--- src/rtl/sram_ctrl_pkg.sv ---
// rtl/sram_ctrl_pkg.sv - shared types and constants for the SRAM controller
package sram_ctrl_pkg;

  typedef enum logic [1:0] {IDLE, SETUP, ACCESS, FINISH} state_t;

  typedef enum logic {REQ_A, REQ_B} req_id_t;

  localparam int WAIT_W = 4;

endpackage

--- src/rtl/sram_rr_arb.sv ---
// rtl/sram_rr_arb.sv - two-way round-robin arbiter; grants only while enabled
module sram_rr_arb
  import sram_ctrl_pkg::*;
(
  input  logic       clk,
  input  logic       reset_n,
  input  logic [1:0] req,
  input  logic       enable,
  output logic [1:0] gnt,
  output req_id_t    winner
);

  req_id_t last_served;

  // req[0] is port A, req[1] is port B; on a tie the port not served last wins
  always_comb begin
    gnt    = 2'b00;
    winner = REQ_A;
    if (enable) begin
      if (req[0] && (!req[1] || last_served == REQ_B)) begin
        gnt    = 2'b01;
        winner = REQ_A;
      end else if (req[1]) begin
        gnt    = 2'b10;
        winner = REQ_B;
      end
    end
  end

  always_ff @(posedge clk or negedge reset_n) begin
    if (!reset_n) begin
      last_served <= REQ_B;
    end else if (|gnt) begin
      last_served <= winner;
    end
  end

endmodule

--- src/rtl/sram_ctrl.sv ---
// rtl/sram_ctrl.sv - two-port asynchronous SRAM sequencer with wait states
module sram_ctrl
  import sram_ctrl_pkg::*;
#(
  parameter int ADDR_WIDTH  = 16,
  parameter int DATA_WIDTH  = 16,
  parameter int WAIT_CYCLES = 2
) (
  input  logic                  clk,
  input  logic                  reset_n,
  input  logic                  a_req,
  input  logic                  a_we,
  input  logic [ADDR_WIDTH-1:0] a_adr,
  input  logic [DATA_WIDTH-1:0] a_wdata,
  output logic                  a_gnt,
  output logic                  a_done,
  output logic [DATA_WIDTH-1:0] a_rdata,
  input  logic                  b_req,
  input  logic                  b_we,
  input  logic [ADDR_WIDTH-1:0] b_adr,
  input  logic [DATA_WIDTH-1:0] b_wdata,
  output logic                  b_gnt,
  output logic                  b_done,
  output logic [DATA_WIDTH-1:0] b_rdata,
  output logic                  sram_ce_n,
  output logic                  sram_oe_n,
  output logic                  sram_we_n,
  output logic [ADDR_WIDTH-1:0] sram_adr,
  output logic [DATA_WIDTH-1:0] sram_dq_out,
  output logic                  sram_dq_oe,
  input  logic [DATA_WIDTH-1:0] sram_dq_in
);

  if (WAIT_CYCLES < 1 || WAIT_CYCLES > 15) begin : g_bad_wait
    $error("sram_ctrl: WAIT_CYCLES must be within 1..15");
  end

  state_t                  state, next_state;
  logic [WAIT_W-1:0]       cnt;
  logic                    we_q;
  req_id_t                 owner_q;
  logic [1:0]              arb_gnt;
  req_id_t                 arb_winner;
  logic                    arb_en;
  logic                    take;
  logic                    win_we;
  logic [ADDR_WIDTH-1:0]   win_adr;
  logic [DATA_WIDTH-1:0]   win_wdata;
  logic                    cur_we;
  logic                    last_access;
  logic                    ce_n_d, oe_n_d, we_n_d, dq_oe_d;

  assign arb_en = (state == IDLE);

  sram_rr_arb u_arb (
    .clk     (clk),
    .reset_n (reset_n),
    .req     ({b_req, a_req}),
    .enable  (arb_en),
    .gnt     (arb_gnt),
    .winner  (arb_winner)
  );

  assign a_gnt       = arb_gnt[0];
  assign b_gnt       = arb_gnt[1];
  assign take        = |arb_gnt;
  assign win_we      = (arb_winner == REQ_A) ? a_we    : b_we;
  assign win_adr     = (arb_winner == REQ_A) ? a_adr   : b_adr;
  assign win_wdata   = (arb_winner == REQ_A) ? a_wdata : b_wdata;
  assign cur_we      = take ? win_we : we_q;
  assign last_access = (state == ACCESS) && (cnt == '0);

  always_comb begin
    next_state = state;
    case (state)
      IDLE:    if (take) next_state = SETUP;
      SETUP:   next_state = ACCESS;
      ACCESS:  if (cnt == '0) next_state = FINISH;
      FINISH:  next_state = IDLE;
      default: next_state = IDLE;
    endcase
  end

  // Strobes are registered, so they are decoded from the state being entered
  always_comb begin
    ce_n_d  = 1'b1;
    oe_n_d  = 1'b1;
    we_n_d  = 1'b1;
    dq_oe_d = 1'b0;
    case (next_state)
      SETUP: begin
        ce_n_d  = 1'b0;
        oe_n_d  = cur_we;
        dq_oe_d = cur_we;
      end
      ACCESS: begin
        ce_n_d  = 1'b0;
        oe_n_d  = cur_we;
        we_n_d  = !cur_we;
        dq_oe_d = cur_we;
      end
      FINISH:  dq_oe_d = cur_we;
      default: ;
    endcase
  end

  always_ff @(posedge clk or negedge reset_n) begin
    if (!reset_n) begin
      state      <= IDLE;
      cnt        <= '0;
      we_q       <= 1'b0;
      owner_q    <= REQ_A;
      sram_ce_n  <= 1'b1;
      sram_oe_n  <= 1'b1;
      sram_we_n  <= 1'b1;
      sram_dq_oe <= 1'b0;
    end else begin
      state      <= next_state;
      sram_ce_n  <= ce_n_d;
      sram_oe_n  <= oe_n_d;
      sram_we_n  <= we_n_d;
      sram_dq_oe <= dq_oe_d;
      if (take) begin
        we_q    <= win_we;
        owner_q <= arb_winner;
      end
      if (state == SETUP) begin
        cnt <= WAIT_W'(WAIT_CYCLES - 1);
      end else if (state == ACCESS && cnt != '0) begin
        cnt <= cnt - 1'b1;
      end
    end
  end

  // Address and write data only move on a grant, long after we_n has risen
  always_ff @(posedge clk or negedge reset_n) begin
    if (!reset_n) begin
      sram_adr    <= '0;
      sram_dq_out <= '0;
    end else if (take) begin
      sram_adr <= win_adr;
      if (win_we) sram_dq_out <= win_wdata;
    end
  end

  always_ff @(posedge clk or negedge reset_n) begin
    if (!reset_n) begin
      a_done  <= 1'b0;
      b_done  <= 1'b0;
      a_rdata <= '0;
      b_rdata <= '0;
    end else begin
      a_done <= last_access && (owner_q == REQ_A);
      b_done <= last_access && (owner_q == REQ_B);
      if (last_access && !we_q) begin
        if (owner_q == REQ_A) a_rdata <= sram_dq_in;
        else                  b_rdata <= sram_dq_in;
      end
    end
  end

endmodule

--- config.mk ---
export PLATFORM = ihp-sg13g2
export DESIGN_NAME = sram_ctrl
export DESIGN_NICKNAME = d
export VERILOG_FILES = /design/src/rtl/sram_ctrl_pkg.sv /design/src/rtl/sram_rr_arb.sv /design/src/rtl/sram_ctrl.sv
export SDC_FILE = /design/constraint.sdc
export NUM_CORES = 1
export LEC_CHECK = 0
export BUFFER_PORTS_ARGS = -buffer_cell sg13g2_buf_4
export CAP_MARGIN = 20
export CELL_PAD_IN_SITES_DETAIL_PLACEMENT = 0
export CELL_PAD_IN_SITES_GLOBAL_PLACEMENT = 2
export CORE_MARGIN = 20
export CORE_UTILIZATION = 34
export CTS_CLUSTER_SIZE = 5
export DETAILED_ROUTE_END_ITERATION = 8
export GPL_TIMING_DRIVEN = 1
export MAX_ROUTING_LAYER = Metal4
export PLACE_DENSITY_LB_ADDON = 0.08
export SETUP_SLACK_MARGIN = 0.02
export SLEW_MARGIN = 20
export SYNTH_ARGS = -nofsm -noshare
export SYNTH_HDL_FRONTEND = slang
export SYNTH_SLANG_ARGS = --single-unit
--- constraint.sdc ---
create_clock -name clk -period 3.35 [get_ports clk]
set_input_delay 0.1675 -clock clk [delete_from_list [all_inputs] [get_ports clk]]
set_output_delay 0.1675 -clock clk [all_outputs]
set_load 0.02 [all_outputs]
--- ihp-sg13g2_excerpts/config.mk ---
# From ihp-sg13g2/config.mk (excerpt)
# A value set with ?= is a default, which the design's own settings replace.
export DONT_USE_CELLS += \
sg13g2_lgcp_1 \
sg13g2_sighold \
sg13g2_slgcp_1 \
sg13g2_dfrbp_2
export CORE_MARGIN ?= 17.5
export PLACE_DENSITY ?= 0.65
export MIN_ROUTING_LAYER    ?= Metal2
export MAX_ROUTING_LAYER    ?= Metal5
--- ihp-sg13g2_excerpts/tech.lef ---
# From ihp-sg13g2/lef/sg13g2_tech.lef (excerpt)
LAYER Metal1
  TYPE ROUTING ;
  DIRECTION HORIZONTAL ;
  PITCH 0.42 ;
  WIDTH 0.16 ;
END Metal1
LAYER Metal2
  TYPE ROUTING ;
  DIRECTION VERTICAL ;
  PITCH 0.48 ;
  WIDTH 0.20 ;
END Metal2
LAYER Metal3
  TYPE ROUTING ;
  DIRECTION HORIZONTAL ;
  PITCH 0.42 ;
  WIDTH 0.20 ;
END Metal3
LAYER Metal4
  TYPE ROUTING ;
  DIRECTION VERTICAL ;
  PITCH 0.48 ;
  WIDTH 0.20 ;
END Metal4
LAYER Metal5
  TYPE ROUTING ;
  DIRECTION HORIZONTAL ;
  PITCH 0.42 ;
  WIDTH 0.20 ;
END Metal5
# From ihp-sg13g2/lef/sg13g2_stdcell.lef (excerpt)
SITE CoreSite
  CLASS CORE ;
  SIZE 0.48 BY 3.78 ;
END CoreSite
--- ihp-sg13g2_excerpts/setRC.tcl ---
# From ihp-sg13g2/setRC.tcl (excerpt)
# kohm/um and pF/um, for estimates until the routed wires are extracted.
set_layer_rc -layer Metal2 -resistance 2.53519E-03 -capacitance 1.69121E-04
set_layer_rc -layer Metal3 -resistance 1.54329E-03 -capacitance 1.82832E-04
set_layer_rc -layer Metal4 -resistance 6.31424E-04 -capacitance 1.66454E-04
set_layer_rc -layer Metal5 -resistance 6.84051E-04 -capacitance 8.57431E-05
set_wire_rc -signal -resistance 2.07259E-03 -capacitance 1.73072E-04
set_wire_rc -clock -resistance 2.48603E-03 -capacitance 1.44812E-04
--- ihp-sg13g2_excerpts/cells.lib ---
/* An excerpt, not the whole library; the values are those that the flow read. Cells: for some kinds
   of gate, the type with the most instances after synthesis. Some cells of the worst setup path
   after layout are included. Some of that path's arcs have their delay table, in full. Further
   tables are examples, with their first few index points only. Other cells, attributes and tables
   are omitted. */
/* ihp-sg13g2/lib/sg13g2_stdcell_typ_1p20V_25C.lib */
library (sg13g2_stdcell_typ_1p20V_25C) {
  delay_model : table_lookup;
  capacitive_load_unit (1,pf);
  leakage_power_unit : "1pW";
  time_unit : "1ns";
  voltage_unit : "1V";
  nom_temperature : 25;
  nom_voltage : 1.2;
  operating_conditions (sg13g2_stdcell_typ_1p20V_25C) {
    process : 1;
    temperature : 25;
    voltage : 1.2;
  }
  power_lut_template (POWER_7x7ds1) {
    variable_1 : input_transition_time;
    variable_2 : total_output_net_capacitance;
  }
  lu_table_template (TIMING_DELAY_7x7ds1) {
    variable_1 : input_net_transition;
    variable_2 : total_output_net_capacitance;
  }
  power_lut_template (passive_POWER_7x1ds1) {
    variable_1 : input_transition_time;
  }
  cell (sg13g2_a21oi_1) {
    area : 9.072;
    pin (Y) {
      direction : "output";
      function : "!((A1*A2)+B1)";
      timing () {
        related_pin : "A2";
        timing_sense : negative_unate;
        timing_type : combinational;
        cell_fall (TIMING_DELAY_7x7ds1) {
          index_1 ("0.0186, 0.0966, 0.174, 0.3294, 0.6408, 1.263, 2.5074");
          index_2 ("0.001, 0.0234, 0.039, 0.0648, 0.108, 0.18, 0.3");
          values ( \
            "0.0437264, 0.138243, 0.202253, 0.307777, 0.484323, 0.777835, 1.26719", \
            "0.0725252, 0.175583, 0.240124, 0.345771, 0.522307, 0.816419, 1.30523", \
            "0.0914559, 0.207923, 0.275062, 0.381905, 0.558629, 0.85247, 1.34211", \
            "0.117786, 0.261257, 0.336195, 0.449849, 0.629933, 0.924408, 1.41415", \
            "0.153592, 0.344823, 0.436272, 0.566693, 0.762833, 1.06775, 1.55973", \
            "0.200996, 0.46861, 0.587389, 0.752247, 0.983912, 1.32493, 1.84301", \
            "0.265774, 0.637842, 0.805929, 1.027, 1.32473, 1.73945, 2.33171" \
          );
        }
      }
    }
    pin (A1) {
      direction : "input";
      capacitance : 0.00301392;
    }
    pin (A2) {
      direction : "input";
      capacitance : 0.00304949;
    }
    pin (B1) {
      direction : "input";
      capacitance : 0.00287829;
    }
  }
  cell (sg13g2_dfrbpq_1) {
    area : 48.9888;
    cell_leakage_power : 510.516;
    pin (Q) {
      direction : "output";
      function : "IQ";
    }
    pin (CLK) {
      direction : "input";
      capacitance : 0.00276968;
      internal_power () {
        rise_power (passive_POWER_7x1ds1) {
          index_1 ("0.0186, 0.0966");
          values ( \
            "0.0110468, 0.0106605" \
          );
        }
      }
    }
    pin (D) {
      direction : "input";
      capacitance : 0.00141962;
    }
    pin (RESET_B) {
      direction : "input";
      capacitance : 0.00508666;
    }
    ff (IQ,IQN) {
      clear : "RESET_B'";
      clocked_on : "CLK";
      next_state : "D";
    }
  }
  cell (sg13g2_dlygate4sd3_1) {
    area : 16.3296;
    pin (X) {
      direction : "output";
      function : "A";
      timing () {
        related_pin : "A";
        timing_sense : positive_unate;
        timing_type : combinational;
        cell_rise (TIMING_DELAY_7x7ds1) {
          index_1 ("0.0186, 0.0966, 0.174, 0.3294, 0.6408, 1.263, 2.5074");
          index_2 ("0.001, 0.0234, 0.039, 0.0648, 0.108, 0.18, 0.3");
          values ( \
            "0.345051, 0.422955, 0.467798, 0.540285, 0.660611, 0.859992, 1.19218", \
            "0.385669, 0.463611, 0.508373, 0.581009, 0.70106, 0.900757, 1.23277", \
            "0.415674, 0.493533, 0.53849, 0.610883, 0.731079, 0.930462, 1.26296", \
            "0.461351, 0.539393, 0.584227, 0.656789, 0.776793, 0.976513, 1.30874", \
            "0.528205, 0.60632, 0.651133, 0.723748, 0.843957, 1.04332, 1.37549", \
            "0.623385, 0.701443, 0.746487, 0.818748, 0.938895, 1.13876, 1.4709", \
            "0.743936, 0.822147, 0.867085, 0.939523, 1.05976, 1.25922, 1.59155" \
          );
        }
      }
    }
    pin (A) {
      direction : "input";
      capacitance : 0.00150175;
    }
  }
  cell (sg13g2_inv_1) {
    area : 5.4432;
    cell_leakage_power : 63.0032;
    pin (Y) {
      direction : "output";
      function : "!(A)";
    }
    pin (A) {
      direction : "input";
      capacitance : 0.00286745;
    }
  }
  cell (sg13g2_mux2_1) {
    area : 18.144;
    cell_leakage_power : 246.339;
    pin (X) {
      direction : "output";
      function : "(!S*A0)+(S*A1)";
      internal_power () {
        related_pin : "S";
        rise_power (POWER_7x7ds1) {
          index_1 ("0.0186, 0.0966, 0.174");
          index_2 ("0.001, 0.0234, 0.039");
          values ( \
            "0.00907677, 0.00945737, 0.00948487", \
            "0.00898543, 0.00934673, 0.00940513", \
            "0.00895423, 0.00924473, 0.00930633" \
          );
        }
      }
    }
    pin (A0) {
      direction : "input";
      capacitance : 0.00278055;
    }
    pin (A1) {
      direction : "input";
      capacitance : 0.00288461;
    }
    pin (S) {
      direction : "input";
      capacitance : 0.00505031;
    }
  }
  cell (sg13g2_nand2_1) {
    area : 7.2576;
    cell_leakage_power : 81.2456;
    pin (Y) {
      direction : "output";
      function : "!(A*B)";
    }
    pin (A) {
      direction : "input";
      capacitance : 0.00288593;
    }
    pin (B) {
      direction : "input";
      capacitance : 0.00297812;
    }
  }
  cell (sg13g2_nor2_1) {
    area : 7.2576;
    pin (Y) {
      direction : "output";
      function : "!(A+B)";
      timing () {
        related_pin : "A";
        timing_sense : negative_unate;
        timing_type : combinational;
        cell_rise (TIMING_DELAY_7x7ds1) {
          index_1 ("0.0186, 0.0966, 0.174, 0.3294, 0.6408, 1.263, 2.5074");
          index_2 ("0.001, 0.0234, 0.039, 0.0648, 0.108, 0.18, 0.3");
          values ( \
            "0.0419479, 0.172917, 0.262696, 0.410879, 0.65908, 1.07259, 1.76256", \
            "0.0656106, 0.20404, 0.294121, 0.442904, 0.691418, 1.10509, 1.79543", \
            "0.078468, 0.231196, 0.322426, 0.471306, 0.720053, 1.13415, 1.82326", \
            "0.0942048, 0.278964, 0.376611, 0.528871, 0.778382, 1.19248, 1.88214", \
            "0.113173, 0.354733, 0.468592, 0.635964, 0.89528, 1.31255, 2.0027", \
            "0.138483, 0.462657, 0.607311, 0.806095, 1.09842, 1.54006, 2.23976", \
            "0.171975, 0.607649, 0.801928, 1.06065, 1.41535, 1.92632, 2.68189" \
          );
        }
      }
    }
    pin (A) {
      direction : "input";
      capacitance : 0.00304068;
    }
    pin (B) {
      direction : "input";
      capacitance : 0.00291906;
    }
  }
}
The excerpt's cells in the synthesized netlist:

Instances and area
* dfrbpq_1: count 79, area 3870.1 µm²
* nand2_1: count 40, area 290.3 µm²
* inv_1: count 38, area 206.8 µm²
* mux2_1: count 32, area 580.6 µm²
* nor2_1: count 22, area 159.7 µm²
* a21oi_1: count 8, area 72.6 µm²
* types not in the excerpt (22): count 78, area 924.7 µm²
* total: count 297, area 6104.8 µm²

Worst setup path after layout, arc by arc:

Extracted parasitics: loads include the wires, and delays are computed at the effective capacitance, not at the whole load.

* kind: register to register
* clock arrival at the launching flip-flop: 0.3269 ns

Arcs
* dfrbpq_1: pins CLK->Q, edges rise->fall, wire delay to the input 0.0000 ns, slew at the input 0.0319 ns, load 0.0313 pF, arc delay 0.2330 ns
* nor2_1: pins A->Y, edges fall->rise, wire delay to the input 0.0003 ns, slew at the input 0.1014 ns, load 0.0179 pF, arc delay 0.1712 ns
* and3_1: pins B->X, edges rise->rise, wire delay to the input 0.0002 ns, slew at the input 0.1644 ns, load 0.0288 pF, arc delay 0.2426 ns
* a21oi_1: pins A2->Y, edges rise->fall, wire delay to the input 0.0003 ns, slew at the input 0.1285 ns, load 0.0337 pF, arc delay 0.2318 ns
* buf_1: pins A->X, edges fall->fall, wire delay to the input 0.0006 ns, slew at the input 0.2091 ns, load 0.0402 pF, arc delay 0.2077 ns
* a221oi_1: pins B1->Y, edges fall->rise, wire delay to the input 0.0003 ns, slew at the input 0.1304 ns, load 0.0036 pF, arc delay 0.1542 ns
* dlygate4sd3_1: pins A->X, edges rise->rise, wire delay to the input 0.0000 ns, slew at the input 0.1158 ns, load 0.0033 pF, arc delay 0.4010 ns

* data arrival time: 1.9701 ns
* required time: 3.5656 ns
* slack: 1.5956 ns

==> summary.txt <==
Run status
  – Run status: complete, but fails checks
  – Failing checks: fanout limit

Yosys
  – Seq/Total Area, Yosys: 63.4%
  – Most common cell in the netlist: dfrbpq_1
  – Synth top cells by count: dfrbpq_1 (79), nand2_1 (40), inv_1 (38)
  – Area leader, netlist: dfrbpq_1
  – Area share of the largest cell type after synthesis: 63.4%
  – Post-synth cell types: 28
  – Avg Cell Area, Syn: 20.6 um^2
  – Yosys reg bits: 79
  – Area contributors post-synth: dfrbpq_1 (63%), mux2_1 (9.5%), nand2_1 (4.8%), a221oi_1 (3.8%), inv_1 (3.4%)
  – Synthesized Nets: 383
  – Warnings from Yosys: 1
  – Synth Instances: 297
  – Synth Cell Area: 6110 um^2
  – Synth Flop Type: dfrbpq_1

Setup path
  – Crit-path leading delay family: buffers and inverters
  – Startpoint types: flop
  – Worst path max stage delay: 400 ps
  – CP required: 3570 ps
  – Worst-path fanout max: 8
  – R2r startpoint: state[1]
  – FF-to-FF path depth: 6
  – Worst path buffer plus inverter count: 2
  – Crit end category: flop
  – Worst-path cell chain: nor2_1, and3_1, a21oi_1, buf_1, a221oi_1, dlygate4sd3_1
  – Crit path DAT: 1970 ps
  – Crit Path Class: reg2reg
  – Worst Setup SP: state[1]
  – CP max stage cell: dlygate4sd3_1
  – Cell depth of the worst setup path: 6

Global routing
  – Total track usage: 9.26%
  – First-pass GRT wire length: 22200 um
  – Vias in the first global route: 3138
  – Initial antenna violation count: 0
  – Largest net degree at the start of global routing: 17
  – GRT overflow: 0

Min path
  – Hold path start: b_wdata[11]
  – Min-Delay Path Class: in2reg
  – Hold depth: 3

Clocking
  – CTS tree: done
  – Skew-Pair Late Insertion Delay: 330 ps
  – TritonCTS Buffers: 17
  – Post-CTS setup repair buffer count: 0
  – Worst-path clk slew: 30 ps
  – Root Buffer Master: buf_4
  – Longest Clk Path Bufs: 2
  – Sink Count: 79
  – CTS H-tree depth: 4

Power
  – Total power: 3920 uW
  – Leak: 0.579 uW
  – PD cells: 426 nW/um^2
  – Worst IR Drop VDD: 3.21 mV

Place
  – RePlAce Congestion: 0.719
  – Post-DP HPWL: 11800 um
  – I/O Buffers: 157

Detailed routing
  – DR WL/cell: 28.5 um
  – Via Count: 2796
  – DRT Wirelength: 14600 um
  – Residual DRC: 0
  – Vias per inst: 5.46
  – Starting DRT DRC Count: 157
  – ANT nets after route: 0
  – DRT Pass-1 Iters: 4

Cells and area
  – Sequential cell area: 3870 um^2
  – Ant diodes: 0
  – Synth-to-Final Area Change: 50.9%
  – Fraction of layout instances using a drive strength above 1: 34.6%
  – Multi-input logic area: 1850 um^2
  – Final #Nets: 599
  – # fillers: 925

Job
  – Max-cap violations: 0

Floorplanning
  – # IOs: 158
  – DIE WIDTH: 174 um
  – Die ar.: 30300 um^2
  – Die H: 174 um
  – Tap Cells: 0
  – CORE AREA: 17100 um^2
  – Starting Density: 35.6%
  – Row count: 34

STA
  – Max-fanout violation count: 1
  – Setup Skew: 7.27 ps
  – # setup viols final: 0
  – Peak Freq: 570 MHz
  – Crit path time final: 1750 ps
  – Worst slew pin tran: 309 ps
  – RSZ-0062 raised after global routing: no
  – Final Hold Viols: 0
  – Max_slew headroom: 87.7%
  – Slew Viols, Final: 0
  – Period Utilization, post-route: 52.4%
  – Final TNS setup: 0 ps
-- metal layers --
metal	part of all wire [%]	routed length [um]	GRT usage, %	vias up
Metal5	0	0	-	-
Metal2	51	7490	16.0	1267
Metal4	0.44	64	0	0
Metal1	-	-	-	1505
Metal3	48	7040	11.2	24
-- cell families after synthesis --
family	synth area share [%]
buf+inv	6.33
simple gates	12.0
mux	9.51
compound gates	8.76
flops	63.4
-- repair_timing --
action	CTS	global route
endpoints found under the hold margin	9	16
resized for setup	0	0
hold buffers	10	14
-- cell usage in the layout (no fill, tap or decap) --
cell type / Yosys / final
a21oi_1: 8 / 8
a221oi_1: 16 / 16
a22oi_1: 17 / 17
and2_1: 3 / 3
and3_1: 1 / 1
buf_1: 6 / 30
buf_4: 5 / 158
buf_8: 0 / 16
dfrbpq_1: 79 / 79
dlygate4sd3_1: 0 / 24
inv_1: 38 / 39
mux2_1: 32 / 32
nand2_1: 40 / 40
nand2b_1: 3 / 3
nand3_1: 2 / 2
nand3b_1: 1 / 1
nand4_1: 1 / 1
nor2_1: 22 / 22
nor2b_1: 4 / 4
nor2b_2: 1 / 1
nor3_1: 1 / 1
nor3_2: 1 / 1
nor4_1: 1 / 1
nor4_2: 1 / 1
o21ai_1: 5 / 5
or2_1: 3 / 3
or3_1: 2 / 2
or4_1: 1 / 1
-- cell type report --
cell class / instances / area share (%)
Sequential cell: 79 / 42.0
Clock buffer: 17 / 4.25
Timing Repair Buffer: 211 / 31.4
Clock inverter: 1 / 0.0591
Inverter: 38 / 2.25
Multi-Input combinational cell: 166 / 20.1
-- power breakdown --
| group | switching (uW) | total [uW] | internal, uW |
|---|---|---|---|
| sequential | 163 | 2030 | 1860 |
| clock | 240 | 601 | 360 |
| combinational | 605 | 1290 | 687 |
-- per-stage QoR --
step	util [%]	cell area [um^2]	hold slack, ps	std cells	worst slack, ps
floorplan	-	6110	265	297	2260
global placement	49.1	8420	273	470	1930
detailed placement	49.1	8420	277	470	1900
CTS	52.4	8980	0.332	498	1600
global route	53.7	9210	1.05	512	1460
finish	53.7	9210	14.5	512	1600
-- final timing paths --
kind	end	slack [ps]
setup / recovery	sram_dq_out[9]	1600
hold / removal	sram_dq_out[11]	10
setup reg to reg	sram_dq_out[9]	1600
hold reg to reg	sram_adr[9]	280
max in group asynchronous	sram_oe_n	2480
min in group asynchronous	sram_adr[6]	40
-- sequential cells by signal, summed over array words and instances (netlist names) --
signal	flops
a_rdata	16
b_rdata	16
sram_adr	16
sram_dq_out	16
cnt	4
state	2
a_done	1
b_done	1
owner_q	1
sram_ce_n	1
sram_dq_oe	1
sram_oe_n	1
sram_we_n	1
u_arb.last_served	1
we_q	1
-- worst register-to-register path, stage delays in order, from the launching register on --
cell and delay (ps):
dfrbpq_1 230, nor2_1 170, and3_1 240, a21oi_1 230, buf_1 210, a221oi_1 150, dlygate4sd3_1 400
Power figures use the tool's default switching activity.
